This design was run with a modified .lib file in place of the original IHP SG13G2 PDK's. Gate delays, capacitances and power were changed (see the excerpt below), so these are not the results of the original IHP SG13G2. The PDK's .lef, .gds and wire RC files are unchanged.

## src/rtl/ddr3_tg_pkg.sv

```systemverilog
// ddr3_tg_pkg: shared types, constants and the data-pattern helper for the
// DDR3 traffic generator (ddr3_traffic_gen and ddr3_tg_watchdog).
package ddr3_tg_pkg;

    localparam logic [3:0] CMD_READ  = 4'b0001;
    localparam logic [3:0] CMD_WRITE = 4'b0010;
    localparam int         BEATS_PER_CMD = 2;

    typedef enum logic [2:0] {
        ST_IDLE,
        ST_WAIT_INIT,
        ST_WR_CMD,
        ST_WR_DATA,
        ST_RD_CMD,
        ST_RD_WAIT,
        ST_DONE
    } tg_state_e;

    // Beat pattern: low word is the complement of the high word, so every data
    // bit toggles across the two halves of the 64-bit beat.
    function automatic logic [63:0] tg_pattern(input logic [31:0] seed,
                                               input logic [25:0] a,
                                               input logic        b);
        logic [31:0] w;
        w = seed ^ {5'b0, a, b};
        return {w, ~w};
    endfunction

endpackage

```

## src/rtl/ddr3_tg_watchdog.sv

```systemverilog
// ddr3_tg_watchdog: free-running cycle counter that flags expire once it has
// counted TIMEOUT-1 cycles since the last clear.
//   clk    in  clock
//   rstn   in  synchronous active-low reset
//   clr    in  restart the count from zero
//   expire out counter reached TIMEOUT-1 (holds until cleared)
module ddr3_tg_watchdog #(
    parameter int TIMEOUT = 1024
) (
    input  logic clk,
    input  logic rstn,
    input  logic clr,
    output logic expire
);
    localparam int CW = $clog2(TIMEOUT + 1);

    logic [CW-1:0] cnt_q, cnt_d;

    assign expire = (cnt_q == CW'(TIMEOUT - 1));

    always_comb begin
        cnt_d = cnt_q;
        if (clr)
            cnt_d = '0;
        else if (!expire)
            cnt_d = cnt_q + CW'(1);
    end

    always_ff @(posedge clk) begin
        if (!rstn) cnt_q <= '0;
        else       cnt_q <= cnt_d;
    end
endmodule

```

## src/rtl/ddr3_traffic_gen.sv

```systemverilog
// ddr3_traffic_gen: write pass then read-back-and-compare pass over
// NUM_CMDS BL8 commands starting at BASE_ADDR, on the controller local bus.
//   start/init_done          run control from top level / controller
//   cmd, cmd_valid, cmd_rdy, addr, cmd_burst_cnt, ofly_burst_len   command bus
//   write_data, data_mask, datain_rdy                              write bus
//   read_data, read_data_valid                                     read bus
//   busy, done, pass, err_count, first_err_addr, timeout           status
module ddr3_traffic_gen
    import ddr3_tg_pkg::*;
#(
    parameter int          NUM_CMDS  = 256,
    parameter logic [25:0] BASE_ADDR = 26'd0,
    parameter logic [31:0] SEED      = 32'hA5C3_0F1E,
    parameter int          TIMEOUT   = 1024
) (
    input  logic        clk,
    input  logic        rstn,
    input  logic        start,
    input  logic        init_done,
    output logic [3:0]  cmd,
    output logic        cmd_valid,
    input  logic        cmd_rdy,
    output logic [25:0] addr,
    output logic [4:0]  cmd_burst_cnt,
    output logic        ofly_burst_len,
    output logic [63:0] write_data,
    output logic [7:0]  data_mask,
    input  logic        datain_rdy,
    input  logic [63:0] read_data,
    input  logic        read_data_valid,
    output logic        busy,
    output logic        done,
    output logic        pass,
    output logic [15:0] err_count,
    output logic [25:0] first_err_addr,
    output logic        timeout
);
    localparam int         IW       = 22;
    localparam logic       LAST_BEAT = 1'(BEATS_PER_CMD - 1);

    tg_state_e     state_q, state_d;
    logic [3:0]    cmd_q, cmd_d;
    logic          cmd_valid_q, cmd_valid_d;
    logic [25:0]   addr_q, addr_d;
    logic [63:0]   write_data_q, write_data_d;
    logic          beat_q, beat_d;
    logic [IW-1:0] idx_q, idx_d;
    logic          busy_q, busy_d, done_q, done_d, pass_q, pass_d, timeout_q, timeout_d;
    logic [15:0]   err_q, err_d;
    logic [25:0]   fea_q, fea_d;
    logic          wd_clr, wd_expire, active, last_cmd;

    assign active   = (state_q == ST_WR_CMD) || (state_q == ST_WR_DATA) ||
                      (state_q == ST_RD_CMD) || (state_q == ST_RD_WAIT);
    assign last_cmd = (idx_q == IW'(NUM_CMDS - 1));

    ddr3_tg_watchdog #(.TIMEOUT(TIMEOUT)) u_wd (
        .clk    (clk),
        .rstn   (rstn),
        .clr    (wd_clr),
        .expire (wd_expire)
    );

    always_comb begin
        state_d      = state_q;
        cmd_d        = cmd_q;
        cmd_valid_d  = cmd_valid_q;
        addr_d       = addr_q;
        write_data_d = write_data_q;
        beat_d       = beat_q;
        idx_d        = idx_q;
        busy_d       = busy_q;
        done_d       = done_q;
        pass_d       = pass_q;
        timeout_d    = timeout_q;
        err_d        = err_q;
        fea_d        = fea_q;
        wd_clr       = 1'b0;

        case (state_q)
            ST_IDLE: if (start) begin
                done_d = 1'b0; pass_d = 1'b0; timeout_d = 1'b0;
                err_d = '0; fea_d = '0; busy_d = 1'b1;
                addr_d = BASE_ADDR; idx_d = '0; beat_d = 1'b0;
                state_d = ST_WAIT_INIT;
            end
            ST_WAIT_INIT: if (init_done) begin
                cmd_valid_d = 1'b1; cmd_d = CMD_WRITE; state_d = ST_WR_CMD;
            end
            ST_WR_CMD: if (cmd_rdy) begin
                cmd_valid_d = 1'b0; beat_d = 1'b0;
                write_data_d = tg_pattern(SEED, addr_q, 1'b0);
                state_d = ST_WR_DATA; wd_clr = 1'b1;
            end
            ST_WR_DATA: if (datain_rdy) begin
                wd_clr = 1'b1;
                if (beat_q == LAST_BEAT) begin
                    beat_d = 1'b0; cmd_valid_d = 1'b1;
                    if (last_cmd) begin
                        idx_d = '0; addr_d = BASE_ADDR; cmd_d = CMD_READ; state_d = ST_RD_CMD;
                    end else begin
                        idx_d = idx_q + IW'(1); addr_d = addr_q + 26'd8;
                        cmd_d = CMD_WRITE; state_d = ST_WR_CMD;
                    end
                end else begin
                    beat_d = 1'b1;
                    write_data_d = tg_pattern(SEED, addr_q, 1'b1);
                end
            end
            ST_RD_CMD: if (cmd_rdy) begin
                cmd_valid_d = 1'b0; beat_d = 1'b0; state_d = ST_RD_WAIT; wd_clr = 1'b1;
            end
            ST_RD_WAIT: if (read_data_valid) begin
                wd_clr = 1'b1;
                if (read_data != tg_pattern(SEED, addr_q, beat_q)) begin
                    if (err_q != 16'hFFFF) err_d = err_q + 16'd1;
                    // err_count never returns to zero inside a run, so zero
                    // marks the first mismatch.
                    if (err_q == 16'd0) fea_d = addr_q;
                end
                if (beat_q == LAST_BEAT) begin
                    beat_d = 1'b0;
                    if (last_cmd) begin
                        state_d = ST_DONE;
                    end else begin
                        idx_d = idx_q + IW'(1); addr_d = addr_q + 26'd8;
                        cmd_valid_d = 1'b1; cmd_d = CMD_READ; state_d = ST_RD_CMD;
                    end
                end else begin
                    beat_d = 1'b1;
                end
            end
            ST_DONE: if (start) state_d = ST_IDLE;
            default: state_d = ST_IDLE;
        endcase

        // Abort overrides the normal transition; a mismatch in the same cycle
        // has already been counted above.
        if (active && (wd_expire || !init_done)) begin
            timeout_d = 1'b1; cmd_valid_d = 1'b0; state_d = ST_DONE;
        end

        if (state_d == ST_DONE && state_q != ST_DONE) begin
            busy_d = 1'b0; done_d = 1'b1;
            pass_d = (err_d == 16'd0) && !timeout_d;
        end

        if (state_d != state_q || !active) wd_clr = 1'b1;
    end

    always_ff @(posedge clk) begin
        if (!rstn) begin
            state_q <= ST_IDLE;      cmd_q <= '0;       cmd_valid_q <= 1'b0;
            addr_q <= BASE_ADDR;     write_data_q <= '0; beat_q <= 1'b0;
            idx_q <= '0;             busy_q <= 1'b0;    done_q <= 1'b0;
            pass_q <= 1'b0;          timeout_q <= 1'b0; err_q <= '0;
            fea_q <= '0;
        end else begin
            state_q <= state_d;      cmd_q <= cmd_d;    cmd_valid_q <= cmd_valid_d;
            addr_q <= addr_d;        write_data_q <= write_data_d; beat_q <= beat_d;
            idx_q <= idx_d;          busy_q <= busy_d;  done_q <= done_d;
            pass_q <= pass_d;        timeout_q <= timeout_d; err_q <= err_d;
            fea_q <= fea_d;
        end
    end

    assign cmd            = cmd_q;
    assign cmd_valid      = cmd_valid_q;
    assign addr           = addr_q;
    assign write_data     = write_data_q;
    assign cmd_burst_cnt  = 5'd1;
    assign ofly_burst_len = 1'b0;
    assign data_mask      = 8'h00;
    assign busy           = busy_q;
    assign done           = done_q;
    assign pass           = pass_q;
    assign err_count      = err_q;
    assign first_err_addr = fea_q;
    assign timeout        = timeout_q;
endmodule

```

## config.mk

```make
export PLATFORM = ihp-sg13g2
export DESIGN_NAME = ddr3_traffic_gen
export DESIGN_NICKNAME = d
export VERILOG_FILES = /design/src/rtl/ddr3_tg_pkg.sv /design/src/rtl/ddr3_tg_watchdog.sv /design/src/rtl/ddr3_traffic_gen.sv
export SDC_FILE = /design/constraint.sdc
export NUM_CORES = 1
export LEC_CHECK = 0
export ABC_AREA = 0
export ABC_CLOCK_PERIOD_IN_PS = 2100
export BUFFER_PORTS_ARGS = -buffer_cell sg13g2_buf_2
export CORE_ASPECT_RATIO = 0.6
export CORE_MARGIN = 30
export CORE_UTILIZATION = 35
export CTS_CLUSTER_DIAMETER = 40
export DETAILED_ROUTE_END_ITERATION = 6
export GPL_ROUTABILITY_DRIVEN = 0
export LIB_FILES = /design/modified/sg13g2_stdcell_typ_1p20V_25C.lib
export SYNTH_ARGS = -nofsm -noshare
export SYNTH_HDL_FRONTEND = slang
export SYNTH_SLANG_ARGS = --single-unit
```

## constraint.sdc

```tcl
create_clock -name clk -period 2.1 [get_ports clk]
set_input_delay 0.63 -clock clk [delete_from_list [all_inputs] [get_ports clk]]
set_output_delay 0.63 -clock clk [all_outputs]
set_load 0.01 [all_outputs]
```

## ihp-sg13g2_excerpts/config.mk

```make
# Excerpt of ihp-sg13g2/config.mk
# A value set with ?= is a default, which the design's own settings replace.
export DONT_USE_CELLS += \
sg13g2_lgcp_1 \
sg13g2_sighold \
sg13g2_slgcp_1 \
sg13g2_dfrbp_2
export IO_PLACER_V ?= Metal2
export IO_PLACER_H ?= Metal3
export MIN_ROUTING_LAYER    ?= Metal2
export MAX_ROUTING_LAYER    ?= Metal5
```

## ihp-sg13g2_excerpts/tech.lef

```lef
# Excerpt of ihp-sg13g2/lef/sg13g2_tech.lef
LAYER Metal2
  TYPE ROUTING ;
  DIRECTION VERTICAL ;
  PITCH 0.48 ;
  WIDTH 0.20 ;
END Metal2
LAYER Metal3
  TYPE ROUTING ;
  DIRECTION HORIZONTAL ;
  PITCH 0.42 ;
  WIDTH 0.20 ;
END Metal3
LAYER Metal4
  TYPE ROUTING ;
  DIRECTION VERTICAL ;
  PITCH 0.48 ;
  WIDTH 0.20 ;
END Metal4
LAYER Metal5
  TYPE ROUTING ;
  DIRECTION HORIZONTAL ;
  PITCH 0.42 ;
  WIDTH 0.20 ;
END Metal5
# Excerpt of ihp-sg13g2/lef/sg13g2_stdcell.lef
SITE CoreSite
  CLASS CORE ;
  SIZE 0.48 BY 3.78 ;
END CoreSite
```

## ihp-sg13g2_excerpts/setRC.tcl

```tcl
# Excerpt of ihp-sg13g2/setRC.tcl
# kohm/um and pF/um, for estimates until the routed wires are extracted.
set_layer_rc -layer Metal2 -resistance 2.53519E-03 -capacitance 1.69121E-04
set_layer_rc -layer Metal3 -resistance 1.54329E-03 -capacitance 1.82832E-04
set_layer_rc -layer Metal4 -resistance 6.31424E-04 -capacitance 1.66454E-04
set_layer_rc -layer Metal5 -resistance 6.84051E-04 -capacitance 8.57431E-05
set_wire_rc -signal -resistance 2.07259E-03 -capacitance 1.73072E-04
set_wire_rc -clock -resistance 2.48603E-03 -capacitance 1.44812E-04
```

## ihp-sg13g2_excerpts/modified/cells.lib

```liberty
/* modified .lib: these are not the original PDK's values */
/* An excerpt, not the whole library; the values are the modified ones that the flow read. Cells:
   for some kinds of gate, the type with the most instances after synthesis (run 1). Some cells of
   the worst setup path after synthesis (run 1) are included. Some of that path's arcs have their
   delay table, with only the index points near the path's slews and loads. Of an arc's conditions,
   only those that set its delay on the path are kept. Further tables are examples, with their first
   few index points only. Everything else is left out. */
/* /design/modified/sg13g2_stdcell_typ_1p20V_25C.lib (modified) */
library (sg13g2_stdcell_typ_1p20V_25C) {
  delay_model : table_lookup;
  capacitive_load_unit (1,pf);
  leakage_power_unit : "1pW";
  time_unit : "1ns";
  voltage_unit : "1V";
  nom_voltage : 1.2;
  power_lut_template (POWER_7x7ds1) {
    variable_1 : input_transition_time;
    variable_2 : total_output_net_capacitance;
  }
  lu_table_template (TIMING_DELAY_7x7ds1) {
    variable_1 : input_net_transition;
    variable_2 : total_output_net_capacitance;
  }
  power_lut_template (passive_POWER_7x1ds1) {
    variable_1 : input_transition_time;
  }
  cell (sg13g2_a21oi_1) {
    area : 9.072;
    cell_leakage_power : 105.319;
    pin (Y) {
      direction : "output";
      function : "!((A1*A2)+B1)";
      timing () {
        related_pin : "A1";
        timing_sense : negative_unate;
        timing_type : combinational;
        cell_rise (TIMING_DELAY_7x7ds1) {
          index_1 ("0.0186, 0.0966, 0.174");
          index_2 ("0.001, 0.0234, 0.039");
          values ( \
            "0.0450338, 0.171555, 0.257987", \
            "0.0697419, 0.202716, 0.289554", \
            "0.0832671, 0.228914, 0.316858" \
          );
        }
      }
      internal_power () {
        related_pin : "B1";
        rise_power (POWER_7x7ds1) {
          index_1 ("0.0186, 0.0966");
          index_2 ("0.001, 0.0234");
          values ( \
            "0.00194021, 0.00232732", \
            "0.00188878, 0.00211201" \
          );
        }
      }
    }
    pin (A1) {
      direction : "input";
      capacitance : 0.00295364;
    }
    pin (A2) {
      direction : "input";
      capacitance : 0.0029885;
    }
    pin (B1) {
      direction : "input";
      capacitance : 0.00282072;
    }
  }
  cell (sg13g2_and2_1) {
    area : 9.072;
    cell_leakage_power : 97.7031;
    pin (X) {
      direction : "output";
      function : "(A*B)";
    }
    pin (A) {
      direction : "input";
      capacitance : 0.00216118;
    }
    pin (B) {
      direction : "input";
      capacitance : 0.0021557;
    }
  }
  cell (sg13g2_and4_1) {
    area : 14.5152;
    pin (X) {
      direction : "output";
      function : "(A*B*C*D)";
      timing () {
        related_pin : "B";
        timing_sense : positive_unate;
        timing_type : combinational;
        cell_rise (TIMING_DELAY_7x7ds1) {
          index_1 ("0.0186, 0.0966");
          index_2 ("0.001, 0.0234");
          values ( \
            "0.13141, 0.217121", \
            "0.161757, 0.247761" \
          );
        }
      }
    }
    pin (A) {
      direction : "input";
      capacitance : 0.0020143;
    }
    pin (B) {
      direction : "input";
      capacitance : 0.00212142;
    }
    pin (C) {
      direction : "input";
      capacitance : 0.00211751;
    }
    pin (D) {
      direction : "input";
      capacitance : 0.00212428;
    }
  }
  cell (sg13g2_buf_1) {
    area : 7.2576;
    cell_leakage_power : 124.658;
    pin (X) {
      direction : "output";
      function : "A";
    }
    pin (A) {
      direction : "input";
      capacitance : 0.00255763;
    }
  }
  cell (sg13g2_buf_8) {
    area : 23.5872;
    pin (X) {
      direction : "output";
      function : "A";
      timing () {
        related_pin : "A";
        timing_sense : positive_unate;
        timing_type : combinational;
        cell_rise (TIMING_DELAY_7x7ds1) {
          index_1 ("0.0186, 0.0966");
          index_2 ("0.001, 0.1872");
          values ( \
            "0.039668, 0.0913848", \
            "0.0665117, 0.119063" \
          );
        }
      }
    }
    pin (A) {
      direction : "input";
      capacitance : 0.00967933;
    }
  }
  cell (sg13g2_dfrbpq_1) {
    area : 48.9888;
    cell_leakage_power : 347.151;
    pin (Q) {
      direction : "output";
      function : "IQ";
      timing () {
        related_pin : "CLK";
        timing_sense : non_unate;
        timing_type : rising_edge;
        cell_rise (TIMING_DELAY_7x7ds1) {
          index_1 ("0.0186, 0.0966");
          index_2 ("0.001, 0.0234");
          values ( \
            "0.0953503, 0.135149", \
            "0.118269, 0.158418" \
          );
        }
      }
    }
    pin (CLK) {
      direction : "input";
      capacitance : 0.00312974;
      internal_power () {
        rise_power (passive_POWER_7x1ds1) {
          index_1 ("0.0186, 0.0966");
          values ( \
            "0.00563387, 0.00543685" \
          );
        }
      }
    }
    pin (D) {
      direction : "input";
      capacitance : 0.00160417;
    }
    pin (RESET_B) {
      direction : "input";
      capacitance : 0.00574793;
    }
    ff (IQ,IQN) {
      clear : "RESET_B'";
      clocked_on : "CLK";
      next_state : "D";
    }
  }
  cell (sg13g2_inv_1) {
    area : 5.4432;
    cell_leakage_power : 44.1022;
    pin (Y) {
      direction : "output";
      function : "!(A)";
      timing () {
        related_pin : "A";
        timing_sense : negative_unate;
        timing_type : combinational;
        cell_rise (TIMING_DELAY_7x7ds1) {
          index_1 ("0.0186, 0.0966");
          index_2 ("0.001, 0.0234, 0.039");
          values ( \
            "0.0180969, 0.0747093, 0.112761", \
            "0.0350534, 0.112094, 0.151661" \
          );
        }
      }
    }
    pin (A) {
      direction : "input";
      capacitance : 0.00295347;
    }
  }
  cell (sg13g2_mux2_1) {
    area : 18.144;
    cell_leakage_power : 184.754;
    pin (X) {
      direction : "output";
      function : "(!S*A0)+(S*A1)";
      timing () {
        related_pin : "S";
        timing_sense : positive_unate;
        timing_type : combinational;
        when : "(!A0 * A1)";
        cell_rise (TIMING_DELAY_7x7ds1) {
          index_1 ("0.0186, 0.0966");
          index_2 ("0.001, 0.0234");
          values ( \
            "0.0517586, 0.0960973", \
            "0.072585, 0.117302" \
          );
        }
      }
    }
    pin (A0) {
      direction : "input";
      capacitance : 0.00269713;
    }
    pin (A1) {
      direction : "input";
      capacitance : 0.00279807;
    }
    pin (S) {
      direction : "input";
      capacitance : 0.0048988;
    }
  }
  cell (sg13g2_nand2_1) {
    area : 7.2576;
    cell_leakage_power : 73.9335;
    pin (Y) {
      direction : "output";
      function : "!(A*B)";
      internal_power () {
        related_pin : "B";
        rise_power (POWER_7x7ds1) {
          index_1 ("0.0186, 0.0966, 0.174");
          index_2 ("0.001, 0.0234");
          values ( \
            "0.00101662, 0.00109351", \
            "0.000937114, 0.00102257", \
            "0.000997746, 0.000990427" \
          );
        }
      }
    }
    pin (A) {
      direction : "input";
      capacitance : 0.00251076;
    }
    pin (B) {
      direction : "input";
      capacitance : 0.00259096;
    }
  }
  cell (sg13g2_nand4_1) {
    area : 10.8864;
    pin (Y) {
      direction : "output";
      function : "!(A*B*C*D)";
      timing () {
        related_pin : "D";
        timing_sense : negative_unate;
        timing_type : combinational;
        cell_fall (TIMING_DELAY_7x7ds1) {
          index_1 ("0.0186, 0.0966");
          index_2 ("0.001, 0.0234");
          values ( \
            "0.0655355, 0.206103", \
            "0.0859473, 0.229088" \
          );
        }
      }
    }
    pin (A) {
      direction : "input";
      capacitance : 0.0024978;
    }
    pin (B) {
      direction : "input";
      capacitance : 0.002619;
    }
    pin (C) {
      direction : "input";
      capacitance : 0.00263529;
    }
    pin (D) {
      direction : "input";
      capacitance : 0.00260943;
    }
  }
  cell (sg13g2_nor2_1) {
    area : 7.2576;
    cell_leakage_power : 86.2404;
    pin (Y) {
      direction : "output";
      function : "!(A+B)";
    }
    pin (A) {
      direction : "input";
      capacitance : 0.00276702;
    }
    pin (B) {
      direction : "input";
      capacitance : 0.00265634;
    }
  }
  cell (sg13g2_nor4_2) {
    area : 21.7728;
    pin (Y) {
      direction : "output";
      function : "!(A+B+C+D)";
      timing () {
        related_pin : "A";
        timing_sense : negative_unate;
        timing_type : combinational;
        cell_rise (TIMING_DELAY_7x7ds1) {
          index_1 ("0.0186, 0.0966");
          index_2 ("0.001, 0.0468");
          values ( \
            "0.0945234, 0.328197", \
            "0.116161, 0.350302" \
          );
        }
      }
    }
    pin (A) {
      direction : "input";
      capacitance : 0.00524058;
    }
    pin (B) {
      direction : "input";
      capacitance : 0.00520262;
    }
    pin (C) {
      direction : "input";
      capacitance : 0.00516157;
    }
    pin (D) {
      direction : "input";
      capacitance : 0.00503591;
    }
  }
  cell (sg13g2_o21ai_1) {
    area : 9.072;
    cell_leakage_power : 135.505;
    pin (Y) {
      direction : "output";
      function : "!((A1+A2)*B1)";
      timing () {
        related_pin : "A1";
        timing_sense : negative_unate;
        timing_type : combinational;
        cell_rise (TIMING_DELAY_7x7ds1) {
          index_1 ("0.0186, 0.0966, 0.174");
          index_2 ("0.001, 0.0234");
          values ( \
            "0.051468, 0.172193", \
            "0.0734182, 0.197145", \
            "0.0876907, 0.218499" \
          );
        }
      }
    }
    pin (A1) {
      direction : "input";
      capacitance : 0.0032704;
    }
    pin (A2) {
      direction : "input";
      capacitance : 0.00324038;
    }
    pin (B1) {
      direction : "input";
      capacitance : 0.00311334;
    }
  }
  cell (sg13g2_or2_1) {
    area : 9.072;
    cell_leakage_power : 127.533;
    pin (X) {
      direction : "output";
      function : "(A+B)";
      timing () {
        related_pin : "A";
        timing_sense : positive_unate;
        timing_type : combinational;
        cell_rise (TIMING_DELAY_7x7ds1) {
          index_1 ("0.0186, 0.0966");
          index_2 ("0.001, 0.0234");
          values ( \
            "0.0580577, 0.126011", \
            "0.0963363, 0.164829" \
          );
        }
      }
    }
    pin (A) {
      direction : "input";
      capacitance : 0.00224656;
    }
    pin (B) {
      direction : "input";
      capacitance : 0.00209038;
    }
  }
  cell (sg13g2_tiehi) {
    area : 7.2576;
    cell_leakage_power : 55.7435;
    pin (L_HI) {
      direction : "output";
      function : "1";
    }
  }
  cell (sg13g2_xnor2_1) {
    area : 14.5152;
    pin (Y) {
      direction : "output";
      function : "!(A^B)";
      timing () {
        related_pin : "B";
        timing_sense : positive_unate;
        timing_type : combinational;
        when : "A";
        cell_fall (TIMING_DELAY_7x7ds1) {
          index_1 ("0.0186, 0.0966");
          index_2 ("0.001, 0.0234");
          values ( \
            "0.0726593, 0.164822", \
            "0.104998, 0.199597" \
          );
        }
      }
    }
    pin (A) {
      direction : "input";
      capacitance : 0.00562179;
    }
    pin (B) {
      direction : "input";
      capacitance : 0.00508831;
    }
  }
  cell (sg13g2_xor2_1) {
    area : 14.5152;
    cell_leakage_power : 160.791;
    pin (X) {
      direction : "output";
      function : "(A^B)";
    }
    pin (A) {
      direction : "input";
      capacitance : 0.00574527;
    }
    pin (B) {
      direction : "input";
      capacitance : 0.00513561;
    }
  }
}
```

Results with the modified .lib:
* The excerpt's cells in the synthesized netlist (run 1) *
instances and area
  cell type                      count  area (µm²)
  dfrbpq_1                       155    7593.3
  nand2_1                        136    987.0
  nor2_1                         107    776.6
  buf_1                          105    762.0
  a21oi_1                        103    934.4
  nand4_1                        51     555.2
  xor2_1                         44     638.7
  o21ai_1                        41     372.0
  xnor2_1                        34     493.5
  and2_1                         28     254.0
  inv_1                          23     125.2
  buf_8                          16     377.4
  and4_1                         9      130.6
  nor4_2                         6      130.6
  mux2_1                         5      90.7
  or2_1                          5      45.4
  tiehi                          1      7.3
  types not in the excerpt (25)  185    2099.0
  total                          1054   16372.9

* Worst setup path after synthesis (run 1), arc by arc *
No wires, ideal clock.

launch
  path type = input to register
  input arrival = 0.6300 ns

arc by arc
  cell type  arc      edges         input transition (ns)  fanout  load capacitance (pF)  arc delay (ns)
  xnor2_1    B -> Y   fall -> fall  0.0000                 1       0.0053                 0.0825
  nor4_2     A -> Y   fall -> rise  0.0530                 1       0.0027                 0.1128
  nand4_1    D -> Y   rise -> fall  0.0751                 1       0.0051                 0.1066
  nor4_2     C -> Y   fall -> rise  0.0773                 7       0.0292                 0.2380
  and2_1     A -> X   rise -> rise  0.2578                 1       0.0098                 0.1691
  buf_8      A -> X   rise -> rise  0.0613                 6       0.0205                 0.0598
  mux2_1     S -> X   rise -> rise  0.0183                 1       0.0022                 0.0539
  and4_1     B -> X   rise -> rise  0.0185                 1       0.0027                 0.1379
  nand4_1    D -> Y   rise -> fall  0.0396                 1       0.0032                 0.0848
  o21ai_1    A1 -> Y  fall -> rise  0.0709                 1       0.0016                 0.0694

end of the path
  data arrival time = 1.7450 ns
  data required time = 2.0242 ns
  setup slack = 0.2793 ns

Results with the modified .lib:
==> results.md, run 1 <==
- CTS clock-pin slew for the worst setup and hold paths: 0.02 ns
- Seq cells post-synth: 155
- TAP cells: 0
- Primary FF master, synth: dfrbpq_1
- Largest net degree at the start of global routing: 17
- Status: finished with violations
- Die Ht: 228 microns
- Maximum clock insertion buffer count: 3
- Tmin final: 1.86 ns
- Layout Nets: 1,504
- Post-DR wirelength/cell: 31.5 microns
- Max-fanout violation count: 1
- Final setup skew: 0.0104 ns
- Via count: 8,094
- Initial DRC Count: 471
- Pre-Repair DR Iteration Count: 5
- Top-level I/O count: 226
- Worst-Margin Slew: 0.374 ns
- Worst hold start: u_wd.cnt_q[10]$_SDFFE_PP0N_
- Worst R2R Start: err_count[3]$_SDFF_PN0_
- Site Rows: 44
- Hold path cells: 2
- Post-route DRC: 0
- Worst Path Arrival: 1.98 ns
- Vias in the first global route: 8,399
- Initial Util: 35.3%
- Leakage: 1630 nW
- Mapped Area: 0.0164 sq mm
- Num CTS Buffers: 49
- R2R cell count: 8
- Placed cells: 1,382
- Placement Cell Area: 0.0186 sq mm
- Non-Filler Instances: 1,436
- Mean Syn Cell Area: 15.5 sq um
- # fillers: 2,825
- Port bufs: 195
- Number of diodes: 0
- Post-DRT Antenna Nets: 0
- Pwr/cell area: 357 mW/mm^2
- Worst-path fanout max: 8
- Area delta synth->final: 27.7%
- Setup bufs post-CTS: 0
- Die span in x: 339 microns
- Detailed Place HPWL: 36,900 microns
- Clk sink count: 155
- Core footprint: 0.0464 sq mm
- First-pass GRT wire length: 64,900 microns
- CP Launch Type: input pin
- Final TNS setup: 0 ns
- Die area: 0.0772 sq mm
- Share of cells above drive strength 1: 19.2%
- Netlist cell types: 42
- Layout Cell Area excl Fill: 0.0209 sq mm
- Most frequent cells in the layout: 205 x buf_2, 156 x tiehi, 155 x dfrbpq_1
- WS Path Type: input pin to flop
- Crit end category: flop
- Hold Fails Final Rpt: 0
- Drt via density: 5.64
- CTS root buffer: buf_16
- Syn. warnings: 1
- Period utilization: 88.6%
- Slew Viols, Final: 0
- Register area share after synthesis: 46.4%
- CTS tree: built
- Final setup violating endpoints: 0
- Hold buffer count at CTS: 0
- CP required: 2.22 ns
- Failing checks: fanout limit
- Initial antenna violation count: 0
- WL final: 45,200 microns
- Most common cell after layout, fill and taps aside: buf_2
- RSZ-0062 raised after global routing: false
- Max-Cap Viols: 0
- Clock Latency Late Sink: 0.21 ns
- Max rail drop VDD: 19.1 mV
- R2r setup slk: 0.40 ns
- Total GRT Usage: 7.50%
- Gr ovfl total: 0
- Hold Crit Class: flop to flop
- R2R Path End: pass$_SDFFE_PN0P_
- Post-Synthesis Cells: 1,054
- Total power: 7.46 mW
- Post_cts resized: 0
- Max Freq: 0.538 GHz
- # H-tree levels: 5
- Headroom to the max-slew limit: 85.1%
- WHS Endpoint: u_wd.cnt_q[10]$_SDFFE_PP0N_
[cell type report]
cell class,instances,area [sq um],share of cell area [%]
Inverter,24,132,0.634
Tie cell,185,1340,6.42
Timing Repair Buffer,299,2530,12.1
Sequential cell,155,7590,36.3
Multi-Input combinational cell,719,7030,33.7
Clock buffer,54,2270,10.8
[cells in the mapped netlist, types with 21 or more instances]
cell type  number  area, sq um
dfrbpq_1      155         7590
nand2_1       136          987
nor2_1        107          777
buf_1         105          762
a21oi_1       103          934
nand4_1        51          555
xor2_1         44          639
o21ai_1        41          372
xnor2_1        34          494
and2_1         28          254
nand3_1        25          227
inv_1          23          125
nor3_1         21          191
[worst max-delay path by stage]
stage	startpoint	end	slack, ns	cells past startpoint
6_report	read_data[18]	pass$_SDFFE_PN0P_	0.24	12
5_1_grt	read_data[18]	pass$_SDFFE_PN0P_	0.19	12
4_1_cts	start	idx_q[19]$_SDFFE_PN0P_	0.31	10
3_5_place_dp	start	addr[24]$_SDFFE_PN0P_	0.08	10
3_3_place_gp	read_data[28]	pass$_SDFFE_PN0P_	0.09	12
2_1_floorplan	read_data[15]	pass$_SDFFE_PN0P_	0.28	10
[report_power, final]
group	internal (mW)	total, mW	switching, mW
registers	2.19	2.29	0.0920
logic	0.352	1.34	0.989
clock network	2.51	3.84	1.33
[per-layer routing]
metal / part of all wire, % / wire length [microns] / GRT usage, % / up-vias
Metal1: - / - / - / 4198
Metal2: 52 / 23300 / 17.6 / 3723
Metal3: 46 / 20900 / 12.8 / 167
Metal4: 2.1 / 962 / 0.0611 / 6
Metal5: 0.080 / 36 / 0 / -
[kinds of logic (layout without fill, tap and decap cells)]
| logic type | count (synthesis) | after routing | synth area share [%] |
|---|---|---|---|
| mux | 6 | 6 | 0.676 |
| flops | 155 | 155 | 46.4 |
| compound gates | 170 | 170 | 10.1 |
| buf+inv | 178 | 377 | 10.6 |
| simple gates | 465 | 465 | 25.3 |
| other cells | 2 | 185 | 0.0887 |
| xor+xnor | 78 | 78 | 6.92 |
[state kept, by name (all words and copies together) (netlist names), 2 cells and up]
| register | count |
|---|---|
| write_data | 49 |
| addr | 23 |
| idx_q | 22 |
| first_err_addr | 23 |
| cmd | 2 |
| err_count | 16 |
| state_q | 3 |
| u_wd.cnt_q | 11 |
[metrics by stage]
| step | util, % | setup WS [ns] | hold slack, ns |
|---|---|---|---|
| after floorplan | - | 0.279 | 0.162 |
| after global placement | 40.2 | 0.0877 | 0.169 |
| after detailed placement | 40.2 | 0.0806 | 0.179 |
| after CTS | 45.1 | 0.313 | 0.182 |
| after global routing | 45.1 | 0.193 | 0.198 |
| final | 45.1 | 0.240 | 0.180 |
[worst max-delay path, cell delays in order]
cell	delay, ns
buf_2	0.05
xor2_1	0.12
nand4_1	0.15
buf_1	0.11
nor4_2	0.12
buf_1	0.16
a21oi_2	0.17
buf_2	0.11
xnor2_1	0.09
o21ai_1	0.08
nand4_1	0.11
o21ai_1	0.08
No activity file was read; power rests on OpenSTA's default activity.
==> run 2: changes to the inputs <==
Settings changed: CELL_PAD_IN_SITES_DETAIL_PLACEMENT set to 1, CELL_PAD_IN_SITES_GLOBAL_PLACEMENT set to 2, CORE_MARGIN 30 to 22, PLACE_DENSITY_LB_ADDON set to 0.1.
Results with the modified .lib:
==> run 2 against run 1 <==
The run still ends with fanout limit unresolved. Core utilization grew 0.31 points. Die area shrank 11%. Power grew 0.98%. Clock skew shrank 0.0018 ns. Sequential power is essentially flat. Clock-buffer cell count is the same. Clock power is essentially flat. Critical path type unchanged.
==> results.md, run 2 (synthesis results as in run 1) <==
- Routed length on Metal3: 23,700 microns (was 20,900 microns)
- Final setup skew: 0.00863 ns (was 0.0104 ns)
- RSZ-0062 raised after global routing: false (unchanged)
- Metal2 wire length: 23,400 microns (was 23,300 microns)
- First-pass GRT wire length: 69,000 microns (was 64,900 microns)
- Slowest-stage cell, CP: and4_1 (was a21oi_2)
- Hold buffer count at CTS: 0 (unchanged)
- Port bufs: 195 (unchanged)
- Post-DRT Antenna Nets: 0 (unchanged)
- CP required: 2.23 ns (was 2.22 ns)
- Period utilization: 88.1% (was 88.6%)
- Initial Util: 35.3% (unchanged)
- Status: finished with violations (unchanged)
- Top-level I/O count: 226 (unchanged)
- Num CTS Buffers: 49 (unchanged)
- Die area: 0.0684 sq mm (was 0.0772 sq mm)
- Number of diodes: 0 (unchanged)
- Hold path cells: 2 (unchanged)
- WHS Endpoint: u_wd.cnt_q[10]$_SDFFE_PP0N_ (unchanged)
- Post-route DRC: 0 (unchanged)
- Worst Path Arrival: 1.98 ns (about the same)
- Tmin final: 1.85 ns (was 1.86 ns)
- Final core occ: 45.4% (was 45.1%)
- Crit-path cells: buf_2 -> or2_1 -> nor4_1 -> buf_1 -> nand4_1 -> nor4_2 -> buf_4 -> a21oi_2 -> buf_1 -> nand2_1 -> and4_1 -> nand4_1 -> o21ai_1 (was buf_2 -> xor2_1 -> nand4_1 -> buf_1 -> nor4_2 -> buf_1 -> a21oi_2 -> buf_2 -> xnor2_1 -> o21ai_1 -> nand4_1 -> o21ai_1)
- Most common cell after layout, fill and taps aside: buf_2 (unchanged)
- Layout Nets: 1,517 (was 1,504)
- Largest net degree at the start of global routing: 17 (unchanged)
- Max rail drop VDD: 9.34 mV (was 19.1 mV)
- Share of cells above drive strength 1: 19.7% (was 19.2%)
- Pwr/cell area: 358 mW/mm^2 (was 357 mW/mm^2)
- Crit path buffers/inverters: 4 (unchanged)
- R2r setup slk: 0.40 ns (about the same)
- Final TNS setup: 0 ns (unchanged)
- CTS clock-pin slew for the worst setup and hold paths: 0.02 ns (about the same)
- Core footprint: 0.0464 sq mm (unchanged)
- Hold Fails Final Rpt: 0 (unchanged)
- R2R Path End: pass$_SDFFE_PN0P_ (unchanged)
- Worst-Margin Slew: 0.369 ns (was 0.374 ns)
- Metal4 WL post-DR: 508 microns (was 962 microns)
- Worst hold start: u_wd.cnt_q[10]$_SDFFE_PP0N_ (unchanged)
- Max-Cap Viols: 0 (unchanged)
- WL final: 47,700 microns (was 45,200 microns)
- Site Rows: 44 (unchanged)
- Failing checks: fanout limit (unchanged)
- Pre-Repair DR Iteration Count: 4 (was 5)
- Pre-CTS setup slack: 0.0570 ns (was 0.0806 ns)
- R2R cell count: 8 (unchanged)
- CTS tree: built (unchanged)
- Worst R2R Start: err_count[3]$_SDFF_PN0_ (unchanged)
- WS Path Type: input pin to flop (unchanged)
- Area delta synth->final: 28.5% (was 27.7%)
- Die span in x: 323 microns (was 339 microns)
- Via count: 8,016 (was 8,094)
- Final setup violating endpoints: 0 (unchanged)
- Detailed Place HPWL: 39,200 microns (was 36,900 microns)
- Final WS setup: 0.250 ns (was 0.240 ns)
- Clock Latency Late Sink: 0.21 ns (about the same)
- TAP cells: 0 (unchanged)
- Gr ovfl total: 0 (unchanged)
- Crit end category: flop (unchanged)
- Total GRT Usage: 9.10% (was 7.50%)
- CP Launch Type: input pin (unchanged)
- Max-fanout violation count: 1 (unchanged)
- Initial DRC Count: 343 (was 471)
- Worst-path fanout max: 7 (was 8)
- Initial antenna violation count: 0 (unchanged)
- Post_cts resized: 0 (unchanged)
- Kind of cell adding the most delay to the critical path: simple AND/OR/NAND/NOR gates (was buffers and inverters)
- Leakage: 1510 nW (was 1630 nW)
- Maximum clock insertion buffer count: 3 (unchanged)
- Die Ht: 212 microns (was 228 microns)
- Post-DR wirelength/cell: 32.9 microns (was 31.5 microns)
- Setup bufs post-CTS: 0 (unchanged)
- Vias in the first global route: 8,851 (was 8,399)
- # H-tree levels: 5 (unchanged)
- Max incr delay on CP: 0.16 ns (was 0.17 ns)
- CTS root buffer: buf_16 (unchanged)
- Max Freq: 0.541 GHz (was 0.538 GHz)
- Slew Viols, Final: 0 (unchanged)
- Clk sink count: 155 (unchanged)
- Max reg flops: 49 (unchanged)
- Most frequent cells in the layout: 211 x buf_2, 156 x tiehi, 155 x dfrbpq_1 (was 205 x buf_2, 156 x tiehi, 155 x dfrbpq_1)
- Hold Crit Class: flop to flop (unchanged)
- Drt via density: 5.53 (was 5.64)
- Headroom to the max-slew limit: 85.3% (was 85.1%)
[run 2: worst register-to-register path, stage delays in order, from the launching register on]
cell,delay (ns)
dfrbpq_1,0.16
nand4_1,0.22
nor4_1,0.20
nand4_1,0.31
nor3_1,0.37
a221oi_1,0.20
buf_2,0.09
nand4_1,0.03
o21ai_1,0.05
[run 2: through the flow]
step / cell area [sq um] / hold WS (ns) / instances / total power [mW]
finish: 21000 / 0.177 / 1449 / 7.54
global route: 21000 / 0.188 / 1449 / 7.94
CTS: 21000 / 0.177 / 1449 / 7.60
detailed placement: 18800 / 0.174 / 1395 / 3.70
global placement: 18800 / 0.174 / 1395 / 3.70
floorplan: 17700 / 0.162 / 1237 / 3.15
[run 2: worst max path at each step]
stage	startpoint	endpoint	cells after the start
floorplan	read_data[15]	pass$_SDFFE_PN0P_	10
global placement	read_data[29]	pass$_SDFFE_PN0P_	12
detailed placement	read_data[29]	first_err_addr[13]$_SDFFE_PN0P_	13
CTS	read_data[29]	first_err_addr[13]$_SDFFE_PN0P_	13
global route	read_data[29]	first_err_addr[8]$_SDFFE_PN0P_	13
finish	read_data[29]	pass$_SDFFE_PN0P_	13
[run 2: per-layer routing]
layer   track usage [%]  part of all wire (%)
Metal5                0                     0
Metal4                0                   1.1
Metal3             16.5                    50
Metal2             20.2                    49
[run 2: power breakdown]
| part | internal, mW | switching [mW] |
|---|---|---|
| clock | 2.51 | 1.35 |
| combinational | 0.376 | 1.02 |
| sequential | 2.19 | 0.0990 |
| total | 5.07 | 2.46 |
[run 2: final cells by class]
| type | count | area (sq um) |
|---|---|---|
| fillers | 3249 | 25300 |
| flip-flops and latches | 155 | 7590 |
| multi-input cells | 719 | 7030 |
| repair buffers | 312 | 2680 |
| clock buffers | 54 | 2270 |
| tie cells | 185 | 1340 |
| inverters | 24 | 132 |
==> run 3: changes to the inputs <==
Settings changed: ABC_CLOCK_PERIOD_IN_PS 2100 to 1600, CORE_UTILIZATION 35 to 32.
Clock period 2.1 ns to 1.6 ns, I/O delays scaled along.
Results with the modified .lib:
==> run 3 against run 2 <==
The run ends with fanout limit, setup timing unresolved. Power grew 32%. Largest power group unchanged. Core utilization shrank 2.5 points. Register-to-register slack lost 0.36 ns.
==> results.md, run 3 (synthesis results as in run 1) <==
- CP required: 1.73 ns (was 2.23 ns)
- Metal2 wire length: 24,300 microns (was 23,400 microns)
- Pwr/cell area: 459 mW/mm^2 (was 358 mW/mm^2)
- Most frequent cells in the layout: 227 x buf_2, 156 x tiehi, 154 x dfrbpq_1 (was 211 x buf_2, 156 x tiehi, 155 x dfrbpq_1)
- Maximum clock insertion buffer count: 3 (unchanged)
- Psw: 3.27 mW (was 2.46 mW)
- Hold Fails Final Rpt: 0 (unchanged)
- Max Freq: 0.612 GHz
- Clk sink count: 155 (unchanged)
- Initial DRC Count: 221 (was 343)
- Worst hold start: u_wd.cnt_q[10]$_SDFFE_PP0N_ (unchanged)
- Die Ht: 219 microns (was 212 microns)
- CP Launch Type: input pin (unchanged)
- Post-route DRC: 0 (unchanged)
- Worst-Margin Slew: 0.286 ns (was 0.369 ns)
- Leakage: 1730 nW (was 1510 nW)
- Worst R2R Start: addr[25]$_SDFFE_PN0P_ (was err_count[3]$_SDFF_PN0_)
- CTS root buffer: buf_16 (unchanged)
- Pre-Repair DR Iteration Count: 4 (unchanged)
- Share of cells above drive strength 1: 20.9% (was 19.7%)
- Final setup violating endpoints: 1 (was 0)
- Via count: 8,253 (was 8,016)
- Total GRT Usage: 8.83% (was 9.10%)
- Slowest-stage cell, CP: and4_1 (unchanged)
- CTS tree: built (unchanged)
- Largest net degree at the start of global routing: 17 (unchanged)
- Hold buffer count at CTS: 0 (unchanged)
- Vias in the first global route: 9,198 (was 8,851)
- Period utilization: 102%
- Kind of cell adding the most delay to the critical path: simple AND/OR/NAND/NOR gates (unchanged)
- Site Rows: 46 (was 44)
- Status: finished with violations (unchanged)
- Origin of the worst setup path: read_data[62] (was read_data[29])
- Final WS setup: -0.0339 ns (was 0.250 ns)
- Gr ovfl total: 0 (unchanged)
- Hold Crit Class: flop to flop (unchanged)
- Die span in x: 336 microns (was 323 microns)
- Crit end category: flop (unchanged)
- Core footprint: 0.0507 sq mm (was 0.0464 sq mm)
- Slew Viols, Final: 0 (unchanged)
- Die area: 0.0737 sq mm (was 0.0684 sq mm)
- Max-Cap Viols: 0 (unchanged)
- Detailed Place HPWL: 40,700 microns (was 39,200 microns)
- Post-DR wirelength/cell: 32.6 microns (was 32.9 microns)
- Initial antenna violation count: 0 (unchanged)
- First-pass GRT wire length: 72,100 microns (was 69,000 microns)
- Clock power frac: 51.0% (was 51.1%)
- Num CTS Buffers: 49 (unchanged)
- Crit-path cells: buf_8 -> or2_1 -> nor4_2 -> buf_2 -> nand4_1 -> nor4_2 -> buf_4 -> buf_8 -> a21oi_2 -> mux2_1 -> and4_1 -> nand4_1 -> o21ai_1 (was buf_2 -> or2_1 -> nor4_1 -> buf_1 -> nand4_1 -> nor4_2 -> buf_4 -> a21oi_2 -> buf_1 -> nand2_1 -> and4_1 -> nand4_1 -> o21ai_1)
- Max rail drop VDD: 11.6 mV (was 9.34 mV)
- R2r setup slk: 0.04 ns (was 0.40 ns)
- Number of diodes: 0 (unchanged)
- Most common cell after layout, fill and taps aside: buf_2 (unchanged)
- RSZ-0062 raised after global routing: true (was false)
- Final core occ: 42.9% (was 45.4%)
- Drt via density: 5.44 (was 5.53)
- Max incr delay on CP: 0.17 ns (was 0.16 ns)
- TAP cells: 0 (unchanged)
- Final setup skew: 0.00885 ns (was 0.00863 ns)
- Area delta synth->final: 32.8% (was 28.5%)
- Clock Latency Late Sink: 0.21 ns (about the same)
- WL final: 49,500 microns (was 47,700 microns)
- Switching portion of total power: 32.7% (about the same)
- Max-fanout violation count: 1 (unchanged)
- # H-tree levels: 5 (unchanged)
- Tmin final: 1.63 ns
- Metal4 WL post-DR: 420 microns (was 508 microns)
- Top-level I/O count: 226 (unchanged)
- Max reg flops: 49 (unchanged)
- WS Path Type: input pin to flop (unchanged)
- Crit path buffers/inverters: 4 (unchanged)
- Failing checks: fanout limit, setup timing (was fanout limit)
- Initial Util: 32.3% (was 35.3%)
- Worst-path fanout max: 5 (was 7)
- Pint: 6.71 mW (was 5.07 mW)
- Layout Nets: 1,586 (was 1,517)
- Routed length on Metal3: 24,800 microns (was 23,700 microns)
- Combinational power share: 18.7% (was 18.5%)
- CTS clock-pin slew for the worst setup and hold paths: 0.02 ns (about the same)
- Worst Path Arrival: 1.76 ns (was 1.98 ns)
- Total power: 9.98 mW (was 7.54 mW)
- Port bufs: 195 (unchanged)
- Sequential power share: 30.3% (was 30.4%)
- Headroom to the max-slew limit: 88.6% (was 85.3%)
- Post-DRT Antenna Nets: 0 (unchanged)
-- run 3: cell count changes in the layout (fill, tap and decap cells not counted), moves of 2 or more --
| cell | change |
|---|---|
| a21oi_2 | +2 |
| nor4_1 | -4 |
| a21oi_1 | -2 |
| buf_8 | +5 |
| buf_1 | +44 |
| buf_2 | +16 |
| nor4_2 | +4 |
| buf_4 | +4 |
-- run 3: worst paths after layout --
path | to | cells past startpoint
worst max-delay path | pass$_SDFFE_PN0P_ | 13
worst min register to register | u_wd.cnt_q[10]$_SDFFE_PP0N_ | 2
worst min-delay path | u_wd.cnt_q[10]$_SDFFE_PP0N_ | 2
worst max register to register | pass$_SDFFE_PN0P_ | 10
-- run 3: metrics by stage --
step	setup slack (ns)	hold WS (ns)	std cells	instance area (sq um)	setup TNS (ns)
final	-0.0339	0.173	1518	21700	-0.0339
after global routing	-0.0664	0.195	1518	21700	-0.0683
after CTS	0.00582	0.177	1508	21600	0
after detailed placement	-0.270	0.175	1452	19300	-8.51
after global placement	-0.222	0.172	1452	19300	-6.35
after floorplan	-0.0428	0.162	1237	17700	-0.401
-- run 3: area by class of cell --
cell class	instances	area, sq um
fill	3600	29000
tie	185	1340
timing repair buffer	381	3320
multi-input combinational	719	7090
clock buffer	54	2270
inverter	24	132
sequential	155	7600
-- run 3: worst reg2reg max path: cells and delay by family (launching register included) --
family / cells / stage delay, ns
mux: 1 / 0.10
flops: 1 / 0.22
buf+inv: 2 / 0.15
xor+xnor: 1 / 0.14
simple gates: 4 / 0.72
compound gates: 2 / 0.15
-- run 3: layer usage --
layer	up-vias	share of wire (%)	GRT usage (%)
Metal1	4363	-	-
Metal2	3817	49	19.2
Metal3	73	50	16.3
Metal4	0	0.85	0
Metal5	-	0	0
-- run 3: power by group through the flow --
stage / Clock (mW) / Combinational, mW / Sequential (mW)
global placement: 0 / 1.88 / 3.03
finish: 5.09 / 1.87 / 3.02
global route: 5.33 / 2.15 / 3.05
CTS: 5.14 / 1.90 / 3.02
floorplan: 0 / 1.12 / 3.01
detailed placement: 0 / 1.88 / 3.04
-- run 3: what timing repair did --
action	in CTS	in global routing
setup buffers	2	10
gates resized for setup	2	11
setup endpoints to repair	3	28
pin swaps	1	20
